==> src/rtl/instr_fetch_decode.sv <==
// Instruction fetch/decode stage feeding the next-PC unit: registers the word at index_in
// and decodes branch/jump controls; counts retired fetches and raises a sticky halt.
module instr_fetch_decode #(
    parameter int unsigned IMEM_AW   = 5,
    parameter int unsigned MAX_INDEX = 20
) (
    input  logic               clk2,
    input  logic               rst_n,
    input  logic [31:0]        index_in,
    input  logic [31:0]        imem_rdata,
    input  logic [31:0]        rs_data,
    input  logic [31:0]        rt_data,
    output logic [IMEM_AW-1:0] imem_addr,
    output logic [31:0]        instr,
    output logic               instr_valid,
    output logic [4:0]         rs,
    output logic [4:0]         rt,
    output logic [4:0]         rd,
    output logic               branch,
    output logic               jumpp,
    output logic [31:0]        SignExtImm,
    output logic [25:0]        jumpAdress,
    output logic [31:0]        retired,
    output logic               halt
);

    typedef enum logic [1:0] {StReset, StRun, StHalt} state_e;

    localparam logic [31:0] IndexNone = 32'hFFFF_FFFF;
    localparam logic [5:0]  OpBeq     = 6'h04;
    localparam logic [5:0]  OpBne     = 6'h05;
    localparam logic [5:0]  OpJ       = 6'h02;

    state_e      state_q, state_d;
    logic [31:0] instr_q, instr_d;
    logic        valid_q, valid_d;
    logic [31:0] retired_q, retired_d;
    logic        halt_q, halt_d;

    always_ff @(posedge clk2 or negedge rst_n) begin
        if (!rst_n) begin
            state_q   <= StReset;
            instr_q   <= 32'h0;
            valid_q   <= 1'b0;
            retired_q <= 32'h0;
            halt_q    <= 1'b0;
        end else begin
            state_q   <= state_d;
            instr_q   <= instr_d;
            valid_q   <= valid_d;
            retired_q <= retired_d;
            halt_q    <= halt_d;
        end
    end

    // Anything other than a real fetch leaves a NOP in the instruction register.
    always_comb begin
        state_d   = state_q;
        instr_d   = 32'h0;
        valid_d   = 1'b0;
        retired_d = retired_q;
        halt_d    = halt_q;
        case (state_q)
            StReset: state_d = StRun;
            StRun: begin
                if (index_in == IndexNone) begin
                    state_d = StRun;
                end else if (index_in > MAX_INDEX) begin
                    state_d = StHalt;
                    halt_d  = 1'b1;
                end else begin
                    instr_d   = imem_rdata;
                    valid_d   = 1'b1;
                    retired_d = retired_q + 32'd1;
                end
            end
            StHalt:  state_d = StHalt;
            default: state_d = StReset;
        endcase
    end

    assign imem_addr   = index_in[IMEM_AW-1:0];
    assign instr       = instr_q;
    assign instr_valid = valid_q;
    assign retired     = retired_q;
    assign halt        = halt_q;
    assign rs          = instr_q[25:21];
    assign rt          = instr_q[20:16];
    assign rd          = instr_q[15:11];

    always_comb begin
        branch     = 1'b0;
        jumpp      = 1'b0;
        SignExtImm = 32'h0;
        jumpAdress = 26'h0;
        if (valid_q) begin
            SignExtImm = {{16{instr_q[15]}}, instr_q[15:0]};
            jumpAdress = instr_q[25:0];
            case (instr_q[31:26])
                OpBeq:   branch = (rs_data == rt_data);
                OpBne:   branch = (rs_data != rt_data);
                OpJ:     jumpp  = 1'b1;
                default: ;
            endcase
        end
    end

endmodule

==> config.mk <==
export PLATFORM = ihp-sg13g2
export DESIGN_NAME = instr_fetch_decode
export DESIGN_NICKNAME = d
export VERILOG_FILES = /design/src/rtl/instr_fetch_decode.sv
export SDC_FILE = /design/constraint.sdc
export NUM_CORES = 1
export LEC_CHECK = 0
export BUFFER_PORTS_ARGS = -buffer_cell sg13g2_buf_2
export CORE_ASPECT_RATIO = 1.75
export CORE_MARGIN = 20
export CORE_UTILIZATION = 30
export DETAILED_ROUTE_END_ITERATION = 8
export GPL_TIMING_DRIVEN = 1
export HOLD_SLACK_MARGIN = 0.1
export SLEW_MARGIN = 15
export SYNTH_ARGS = -nofsm -noshare
export SYNTH_HDL_FRONTEND = slang
export SYNTH_SLANG_ARGS = --single-unit
==> constraint.sdc <==
create_clock -name clk2 -period 1.6 [get_ports clk2]
set_input_delay 0.24 -clock clk2 [delete_from_list [all_inputs] [get_ports clk2]]
set_output_delay 0.24 -clock clk2 [all_outputs]
set_load 0.01 [all_outputs]
# --- Yosys cells after proc, flatten, opt, wreduce, memory -nomap -nowiden ---
# Cells that the tools add are included.
totals:
  register_bits: 68
  latchBits: 0
  ramBits: 0
  romBits: 0
  input_bits: 130
  output_inout_bits: 146
  n_memories: 0
classes:
  add_sub_neg: 1
  mul: 0
  div: 0
  n_lt_le_gt_ge: 1
  n_eq_ne: 9
  shifts: 0
  muxes: 15
  n_bitwise: 2
  reduce_logical: 3
op_table:
  columns: ["cell", "count"]
  rows:
  - ["$mux 32", 4]
  - ["$add 32x1->32 const B", 1]
  - ["$eq 32x32->1", 1]
  - ["$eq 32x32->1 const B", 1]
  - ["$gt 32x5->1 const B", 1]
  - ["$ne 32x32->1", 1]
  - ["$mux 26", 1]
  - ["$eq 6x3->1 const B", 2]
  - ["$eq 6x2->1 const B", 1]
  - ["$mux 1", 6]
  - ["$pmux 2 s3", 1]
  - ["$reduce_and 3->1", 2]
  - ["$mux 2", 2]
  - ["$ne 3x3->1 const B", 1]
  - ["$eq 2x1->1 const B", 1]
  - ["$eq 2x2->1 const B", 1]
  - ["$logic_not 2->1", 1]
  - ["$not 1->1", 2]
  - ["$pmux 1 s2", 1]

# --- Logic depth before layout (Yosys ltp) ---
# Gate-level depths: netlist of run 1.
depth:
  word_depth: 4
  depth_mapped: 7
  depth_no_buf: 5

# --- Worst setup path after synthesis of run 1 ---
# Ideal clock, no wire load.
synth_timing:
  path_kind: "input port to flip-flop"
  start: "input index_in[8]"
  end: "register retired_q[30], in the netlist retired[30]"
  setup_ns: 0.123
  arrival_time_ns: 1.178
  t_required_ns: 1.477
  slack_ns: 0.299
  path_stages: 6
  path_buffers: 1
  cell_sequence: "nor4_1 nand4_1 nor3_2 buf_8 nand4_1 xnor2_1"
synth_between:
  elab_chain_len: 3
synth_rtl:
  columns: ["element", "line_no", "source"]
  rows:
  - ["from (decl)", "9", "input logic [31:0] index_in,"]
  - ["$gt 32x5->1 or $eq 32x32->1 (tied branches)", "68, 66", null]
  - ["$not 1->1 (no source line)", null, null]
  - ["$reduce_and 3->1 (no source line) (*)", null, null]
  - ["to (signal assigned)", "51", "retired_q <= retired_d;"]
  - ["to (decl)", "37", "logic [31:0] retired_q, retired_d;"]
# Mark *: on every way between the ends. The rest lies on a longest branch, timed or not.
# A chain may end at the register's enable or synchronous reset.

# --- Worst setup path after layout of run 1 ---
layout_timing:
  start: "register valid_q, in the netlist instr_valid"
  end: "output SignExtImm[25]"
layout_between:
  elab_chain_len: 1
layout_rtl:
  columns: ["element", "line_no", "source"]
  rows:
  - ["from (decl)", "36", "logic valid_q, valid_d;"]
  - ["from (signal assigned)", "50", "valid_q <= valid_d;"]
  - ["$mux 32", "96", "if (valid_q) begin"]
  - ["to (decl)", "21", "output logic [31:0] SignExtImm,"]
# Every way passes these cells.

==> results.md, run 1 <==
* Gpl congestion at 0.618
* Top_reg_cell synth: dfrbpq_1
* Final ANT Viol Nets at 0
* Failing checks: max-fanout violations
* Initial DRC Count at 105
* IO Port Bufs at 275
* Synth top area cells: dfrbpq_1 52%, and2_1 9.9%, xor2_1 7.4%
* CTS Hold Bufs at 31
* Diode count at 0
* DRT Wirelength at 20.5 mm
* DR vias at 3527
* Share of the core filled with cells at 48.3%
* First-pass GRT wire length at 28.5 mm
* Mapped Nets at 496
* Layout Skew at approximately 3.4 ps
* Most common cell on crit path: buf_1
* CP required at 1360 ps
* Status: finished, violations left
* Root Driver: buf_8
* Die area at between 30000 and 40000 um^2
* Crit path max fanout at 8
* Min Tclk post-route at approximately 1400 ps
* Die H at 234 um
* Synth area leader: dfrbpq_1
* Vias in the first global route at 3681
* Residual DRC at 0
* Post-Place Worst Slack at 47.6 ps
* Row cnt at 50
* Relative slew margins at 87.5%
* I/O pin total at approximately 280
* Max incr delay on CP at around 250 ps
* CTS Buf Count at 17
* Syn Area/Cell at 17.6 um^2
* Most numerous cell in the Yosys netlist: and2_1
* Setup TNS Final at 0 ps
* Vias per inst at 5.22
* Most frequent cells after synthesis: 70 x and2_1, 68 x dfrbpq_1, 57 x buf_1
* Max frequency at 0.690 GHz
* All-Layer GR Usage at 7.53%
* # resized after CTS at 0
* RSZ-0062 raised after global routing: false
* Cells along the critical path: and2_1 -> buf_1 -> buf_1 -> buf_2
* Hold violation count in the final report at 0
* H-tree depth at 4
* Initial core utilization at between 30 and 40%
* Chip Width at 151 um
* R2R setup slack at 190 ps
* Critical-path top delay cell: dfrbpq_1
* Area Growth Syn to Fin at 56.3%
* Setup violation total in the final timing report at 0
* Skew-Pair Late Insertion Delay at 290 ps
* Final period util at between 90% and 100%
* Netlist cell types at 24
* DPL Wire Length at 17.3 mm
* HP Class: in -> async
* Pin count of the biggest net entering global routing at 17
* Clk slew on worst S/H paths at 30 ps
* Max-fanout violation count at 1
* PwrDens at roughly 460 nW/um^2
* CP bufs+invs at 3
* Slew Limit Fails at 0
* Syn Std Cell Area at between 6000 and 7000 um^2
* Post-CTS setup buffer count at 0
* Total grt overflow at 0
* Placeable Area at 20900 um^2
* Worst-Margin Slew at 314 ps
* Total chip power at around 0.0047 W
* Post-Syn Instances at 366
* Post-route setup slack at 151 ps
* Max-Cap Viols at 0
* DRT Pass-1 Iters at 4
* Clock Path Buffers at 2
* Lkg Pwr at 751 nW
* Worst path top cell family by delay: buffers and inverters
* Share of cells above drive strength 1 at 44.7%
* N_taps at 0
* CP arrival at between 1000 and 1500 ps
* Synth top area share at 51.7%
* Antenna violations before repair at 0
* Sequential area share after synthesis at between 50% and 60%
* VDD IR max at 21.0 mV
* Ys Warns at 1
* Kind of critical path: reg -> out
* Nets at 796
* Critical path launch point type: register
* CP endpoint kind: primary output
* Clk sinks at 68
* DR WL/cell at 30.3 um
* Synth Register Bits at just under 70
* CTS tree: done
[stage by stage]
step                      hold WS (ps)  cell area, um^2  std cells
final                              195            10100        676
after CTS                          103            10100        675
after global placement             255             8740        615
after global routing               177            10100        676
after detailed placement           270             8740        615
after floorplan                    240             6450        366
[routing by layer]
| layer | routed length, um | global-route usage (%) |
|---|---|---|
| Metal5 | 0 | 0 |
| Metal2 | 9410 | 17.3 |
| Metal4 | 403 | 0.102 |
| Metal3 | 10700 | 13.1 |
[power by group]
part	total [W]	switching, W	internal (W)
clock network	0.00210	0.000587	0.00152
registers	0.00231	0.00000435	0.00231
logic	0.000268	0.000103	0.000165
total	0.00468	0.000695	0.00399
[layout make-up]
cell class                      count  area (um^2)
Fill cell                        1239        10800
Sequential cell                    68         3330
Timing Repair Buffer              343         3300
Multi-Input combinational cell    234         2620
Clock buffer                       17          749
Clock inverter                     12         65.3
Inverter                            2         10.9
[logic make-up after synthesis]
group / count (synthesis) / synth area share [%]
muxes: 1 / 0.281
buffers and inverters: 64 / 7.74
and+or+nand+nor: 165 / 25.3
AOI/OAI and AO/OA: 4 / 0.563
xor gates and xnor gates: 64 / 14.4
DFF: 68 / 51.7
[path summary, 6_finish.rpt]
path,to,depth (start not counted),from
max,SignExtImm[25],4,instr_valid
min reg2reg,state_q[0],1,state_q[1]
max in group asynchronous,state_q[1],3,rst_n
min in group clk2,state_q[0],1,state_q[1]
min,retired[22],1,rst_n
max reg2reg,retired[25],6,retired[1]
[cells in the final DEF (no fill, tap or decap), drive strengths merged]
cell type,instances
a21oi,3
and2,70
and3,1
and4,3
buf,328
dfrbpq,68
dlygate4sd3,32
inv,14
mux2,1
nand2,8
nand2b,4
nand3,16
nand4,28
nor2,7
nor2b,2
nor3,6
nor4,19
o21ai,1
or2,1
xnor2,31
xor2,33
[state kept, by name, indices dropped and copies added, names as in the netlist]
| signal | count |
|---|---|
| retired | 32 |
| instr_valid | 1 |
| instr | 32 |
| state_q | 2 |
| halt | 1 |
No activity file was read; power rests on OpenSTA's default activity.
==> run 2: changes to the inputs <==
Clock period 1.6 ns to 1.8 ns, I/O delays scaled along.
==> results.md, run 2 (synthesis results as in run 1) <==
* Status: finished, violations left
* Failing checks: max-fanout violations
* Nets at between 700 and 800
* Fill cells at 1226
* Antenna violations before repair at 0
* DR WL/cell at 30.0 um
* Hold Path Sink: instr[26]
* Clock Path Buffers at 2
* Top routing layer in use: Metal4
* Crit path max fanout at 7
* Most frequent cells in the layout: 280 x buf_2, 70 x and2_1, 68 x dfrbpq_1, 33 x xor2_1, 31 x xnor2_1
* Clk sinks at 68
* Setup TNS Final at 0 ps
* Relative slew margins at 88.0%
* Metal4 wire length at 274 um
* Most common cell after layout, fill and taps aside: buf_2
* CP endpoint kind: register
* Worst-Margin Slew at between 300 and 400 ps
* CP required at 1970 ps
* Wire length on Metal2 at 9.24 mm
* PwrDens at 420 nW/um^2
* Hold violation count in the final report at 0
* Post-route setup slack at 269 ps
* Min Tclk post-route at ~1500 ps
* Fin Hold WS at 131 ps
* Post-Place Worst Slack at ~200 ps
* Cell count after placement at 611
* Most common cell on crit path: nand4_1
* RSZ-0062 raised after global routing: false
* All-Layer GR Usage at 7.26%
* Max frequency at 0.653 GHz
* H-tree depth at 4
* Critical path launch point type: register
* R2R cell count at 6
* Initial core utilization at 30.9%
* Worst flop-to-flop path endpoint: retired[22]
* Hold depth at 2
* Initial DRC Count at approximately 120
* DPL Wire Length at 17.0 mm
* # resized after CTS at 0
* CTS Buf Count at 17
* Die H at 234 um
* Pin count of the biggest net entering global routing at 17
* Chip Width at between 150 and 200 um
* Vias per inst at between 5 and 6
* I/O pin total at 276
* Final period util at 85.1%
* Placeable Area at 20900 um^2
* Max incr delay on CP at 270 ps
* Post-CTS setup buffer count at 0
* Area Growth Syn to Fin at 53.4%
* Total chip power at 0.00415 W
* Max-fanout violation count at 1
* Total grt overflow at 0
* Diode count at 0
* CP arrival at 1700 ps
* HP Class: in -> reg
* Skew-Pair Late Insertion Delay at 300 ps
* Hold Path Origin: imem_rdata[26]
* Kind of critical path: reg -> reg
* DRT Pass-1 Iters at 4
* DR vias at 3443
* DRT Wirelength at between 15 and 20 mm
* R2R setup slack at 270 ps
* CTS Hold Bufs at 0
* Cells along the critical path: and4_1 -> nand4_1 -> nor3_2 -> buf_2 -> nand4_1 -> xnor2_1
* VDD IR max at about 5.2 mV
* Clk slew on worst S/H paths at about 30 ps
* Vias in the first global route at 3562
* Max-Cap Viols at 0
* Slew Limit Fails at 0
* First-pass GRT wire length at 27.3 mm
* Residual DRC at 0
* Share of cells above drive strength 1 at 45.9%
* Routed wl Metal3 at 10.4 mm
* Gpl congestion at around 0.6
* IO Port Bufs at 275
* Lkg Pwr at 764 nW
* Layout Skew at 12.1 ps
* Setup violation total in the final timing report at 0
* Final ANT Viol Nets at 0
* Die area at ~35000 um^2
* CTS tree: done
* Critical-path top delay cell: nor3_2
* Reg-to-Reg Start: retired[0]
* Fin cells at 663
* Row cnt at 50
* Root Driver: buf_8
* N_taps at 0
## run 2: layer usage
layer   global-route usage (%)  vias to the layer above
Metal5                       0                        -
Metal4                  0.0639                        0
Metal3                    12.6                       57
Metal2                    16.6                     1554
Metal1                       -                     1832
## run 2: worst max path at each step
| stage | from | endpoint | cells past startpoint | slack (ps) |
|---|---|---|---|---|
| 3_5_place_dp | index_in[29] | retired[22] | 7 | 200 |
| 3_3_place_gp | index_in[31] | retired[25] | 8 | 220 |
| 2_1_floorplan | index_in[8] | retired[30] | 6 | 470 |
| 5_1_grt | retired[0] | retired[18] | 6 | 80 |
| 6_report | retired[0] | retired[22] | 6 | 270 |
| 4_1_cts | retired[0] | retired[22] | 6 | 220 |
## run 2: critical path, delay by kind of cell, from the launching register on
kind | cells | cell delay [ps]
xor+xnor | 1 | 130
simple gates | 4 | 870
buf+inv | 1 | 190
flops | 1 | 240
## run 2: final cells by class
class	count	area, um^2	area share (%)
Sequential cell	68	3330	33.7
Timing Repair Buffer	330	3120	31.5
Multi-Input combinational cell	234	2620	26.4
Clock buffer	17	749	7.58
Clock inverter	12	65.3	0.660
Inverter	2	10.9	0.110
## run 2: report_power, final
part	switching [W]	total [W]	internal, W
Sequential	0.00000426	0.00206	0.00205
Combinational	0.0000883	0.000225	0.000137
Clock	0.000523	0.00187	0.00135
## run 2: metrics by stage
step / instance area [um^2] / utilization, %
CTS: 9520 / 45.6
global placement: 8700 / 41.7
global route: 9890 / 47.4
detailed placement: 8700 / 41.7
finish: 9890 / 47.4
floorplan: 6450 / -
==> run 3: changes to the inputs <==
==> constraint.sdc (replaced) <==
create_clock -name clk2 -period 1.8 [get_ports clk2]
set_input_delay 0.36 -clock clk2 [delete_from_list [all_inputs] [get_ports clk2]]
set_output_delay 0.36 -clock clk2 [all_outputs]
set_load 0.01 [all_outputs]
==> results.md, run 3 (synthesis results as in run 1) <==
* Vias in the first global route at 3588
* Status: finished, violations left
* Initial DRC Count at 157
* Post-route setup slack at 185 ps
* Setup violation total in the final timing report at 0
* Cell count after placement at slightly above 600
* All-Layer GR Usage at ~7.4%
* Worst flop-to-flop path endpoint: retired[14]
* DPL Wire Length at roughly 17 mm
* Critical path launch point type: input pin
* Setup crit end: branch
* Hold violation count in the final report at 0
* Min Tclk post-route at 1620 ps
* DR vias at between 3k and 4k
* Fin Hold WS at roughly 210 ps
* Worst-Margin Slew at 484 ps
* DRT Wirelength at 19.8 mm
* CTS tree: done
* PwrDens at about 430 nW/um^2
* Vias per inst at 5.20
* Failing checks: max-fanout violations
* DR WL/cell at 30.8 um
* Critical Path Source: rs_data[26]
* HP Class: in -> reg
* CP endpoint kind: primary output
* CTS Hold Bufs at 0
* Clock Path Buffers at 2
* Max-Cap Viols at 0
* RSZ-0062 raised after global routing: false
* Antenna violations before repair at 0
* Crit path max fanout at 1
* R2R cell count at 7
* Kind of critical path: in -> out
* Layout Skew at roughly 7.5 ps
* Skew-Pair Late Insertion Delay at 290 ps
* Area Growth Syn to Fin at 48.4%
* Clk sinks at ~70
* Chip Width at 151 um
* Clk slew on worst S/H paths at 30 ps
* Gpl congestion at 0.617
* Post-Place Worst Slack at approximately 110 ps
* Most frequent cells in the layout: 278 x buf_2, 70 x and2_1, 68 x dfrbpq_1, 33 x xor2_1
* DRT Pass-1 Iters at 4
* Root Driver: buf_8
* Most common cell after layout, fill and taps aside: buf_2
* Pin count of the biggest net entering global routing at 17
* IO Port Bufs at 275
* Setup TNS Final at 0 ps
* Die area at 35300 um^2
* R2R setup slack at 200 ps
* Reg-to-Reg Start: retired[0]
* Diode count at 0
* Die H at between 200 and 250 um
* N_taps at 0
* Share of cells above drive strength 1 at 47.0%
* Initial core utilization at 30.9%
* Final period util at 89.7%
* Final ANT Viol Nets at 0
* Relative slew margins at 80.7%
* H-tree depth at 4
* Lkg Pwr at ~770 nW
* CP arrival at 1260 ps
* Total grt overflow at 0
* Fin cells at between 600 and 700
* I/O pin total at 276
* Max frequency at around 0.62 GHz
* CTS Buf Count at 17
* VDD IR max at 4.40 mV
* First-pass GRT wire length at 27.9 mm
* CP required at between 1000 and 1500 ps
* Row cnt at 50
* Placeable Area at between 20000 and 25000 um^2
* Max-fanout violation count at 1
* Residual DRC at 0
* Nets at 764
* Slew Limit Fails at 0
==> run 3: worst min-delay path by stage <==
stage,startpoint,end,slack [ps],depth (start not counted)
after floorplan,state_q[1],state_q[0],240,1
after global placement,state_q[1],state_q[0],250,1
after detailed placement,state_q[1],state_q[0],260,1
after CTS,imem_rdata[13],instr[13],190,2
after global routing,imem_rdata[13],instr[13],170,2
final,imem_rdata[13],instr[13],210,2
==> run 3: timing repair <==
action / 4_1_cts / 5_1_grt
setup buffers: 0 / 3
gates resized for setup: 0 / 0
setup endpoints to repair: 0 / 1
==> run 3: routing by layer <==
layer   wire length, um  share of wire [%]  up-vias  global-route usage [%]
Metal1                -                  -     1785                       -
Metal2             9160                 46     1513                    17.1
Metal3            10400                 52       53                    12.8
Metal4              318                1.6        0                       0
Metal5                0                  0        -                       0
==> run 3: area by class of cell <==
class	count	area (um^2)
fill	1290	11300
sequential	68	3330
timing repair buffer	311	2790
multi-input combinational	234	2620
clock buffer	17	749
clock inverter	12	65.3
inverter	2	10.9
==> run 3: worst max-delay path, cell delays in order <==
cell,delay (ps)
buf_2,60
xor2_1,120
nor4_1,200
nand4_1,160
nor2_1,90
mux2_1,170
buf_2,90
==> run 3: report_power, final <==
group	total (W)	switching [W]	internal, W
Sequential	0.00205	0.00000336	0.00205
Clock	0.00188	0.000531	0.00135
Combinational	0.000193	0.0000835	0.000110
Total	0.00413	0.000618	0.00351
==> run 3: per-stage QoR <==
step / power [W] / instance area (um^2) / util [%]
5_1_grt: 0.00426 / 9570 / 45.9
3_3_place_gp: 0.00226 / 8730 / 41.8
2_1_floorplan: 0.00212 / 6450 / -
3_5_place_dp: 0.00227 / 8730 / 41.8
4_1_cts: 0.00416 / 9540 / 45.7
6_report: 0.00413 / 9570 / 45.9
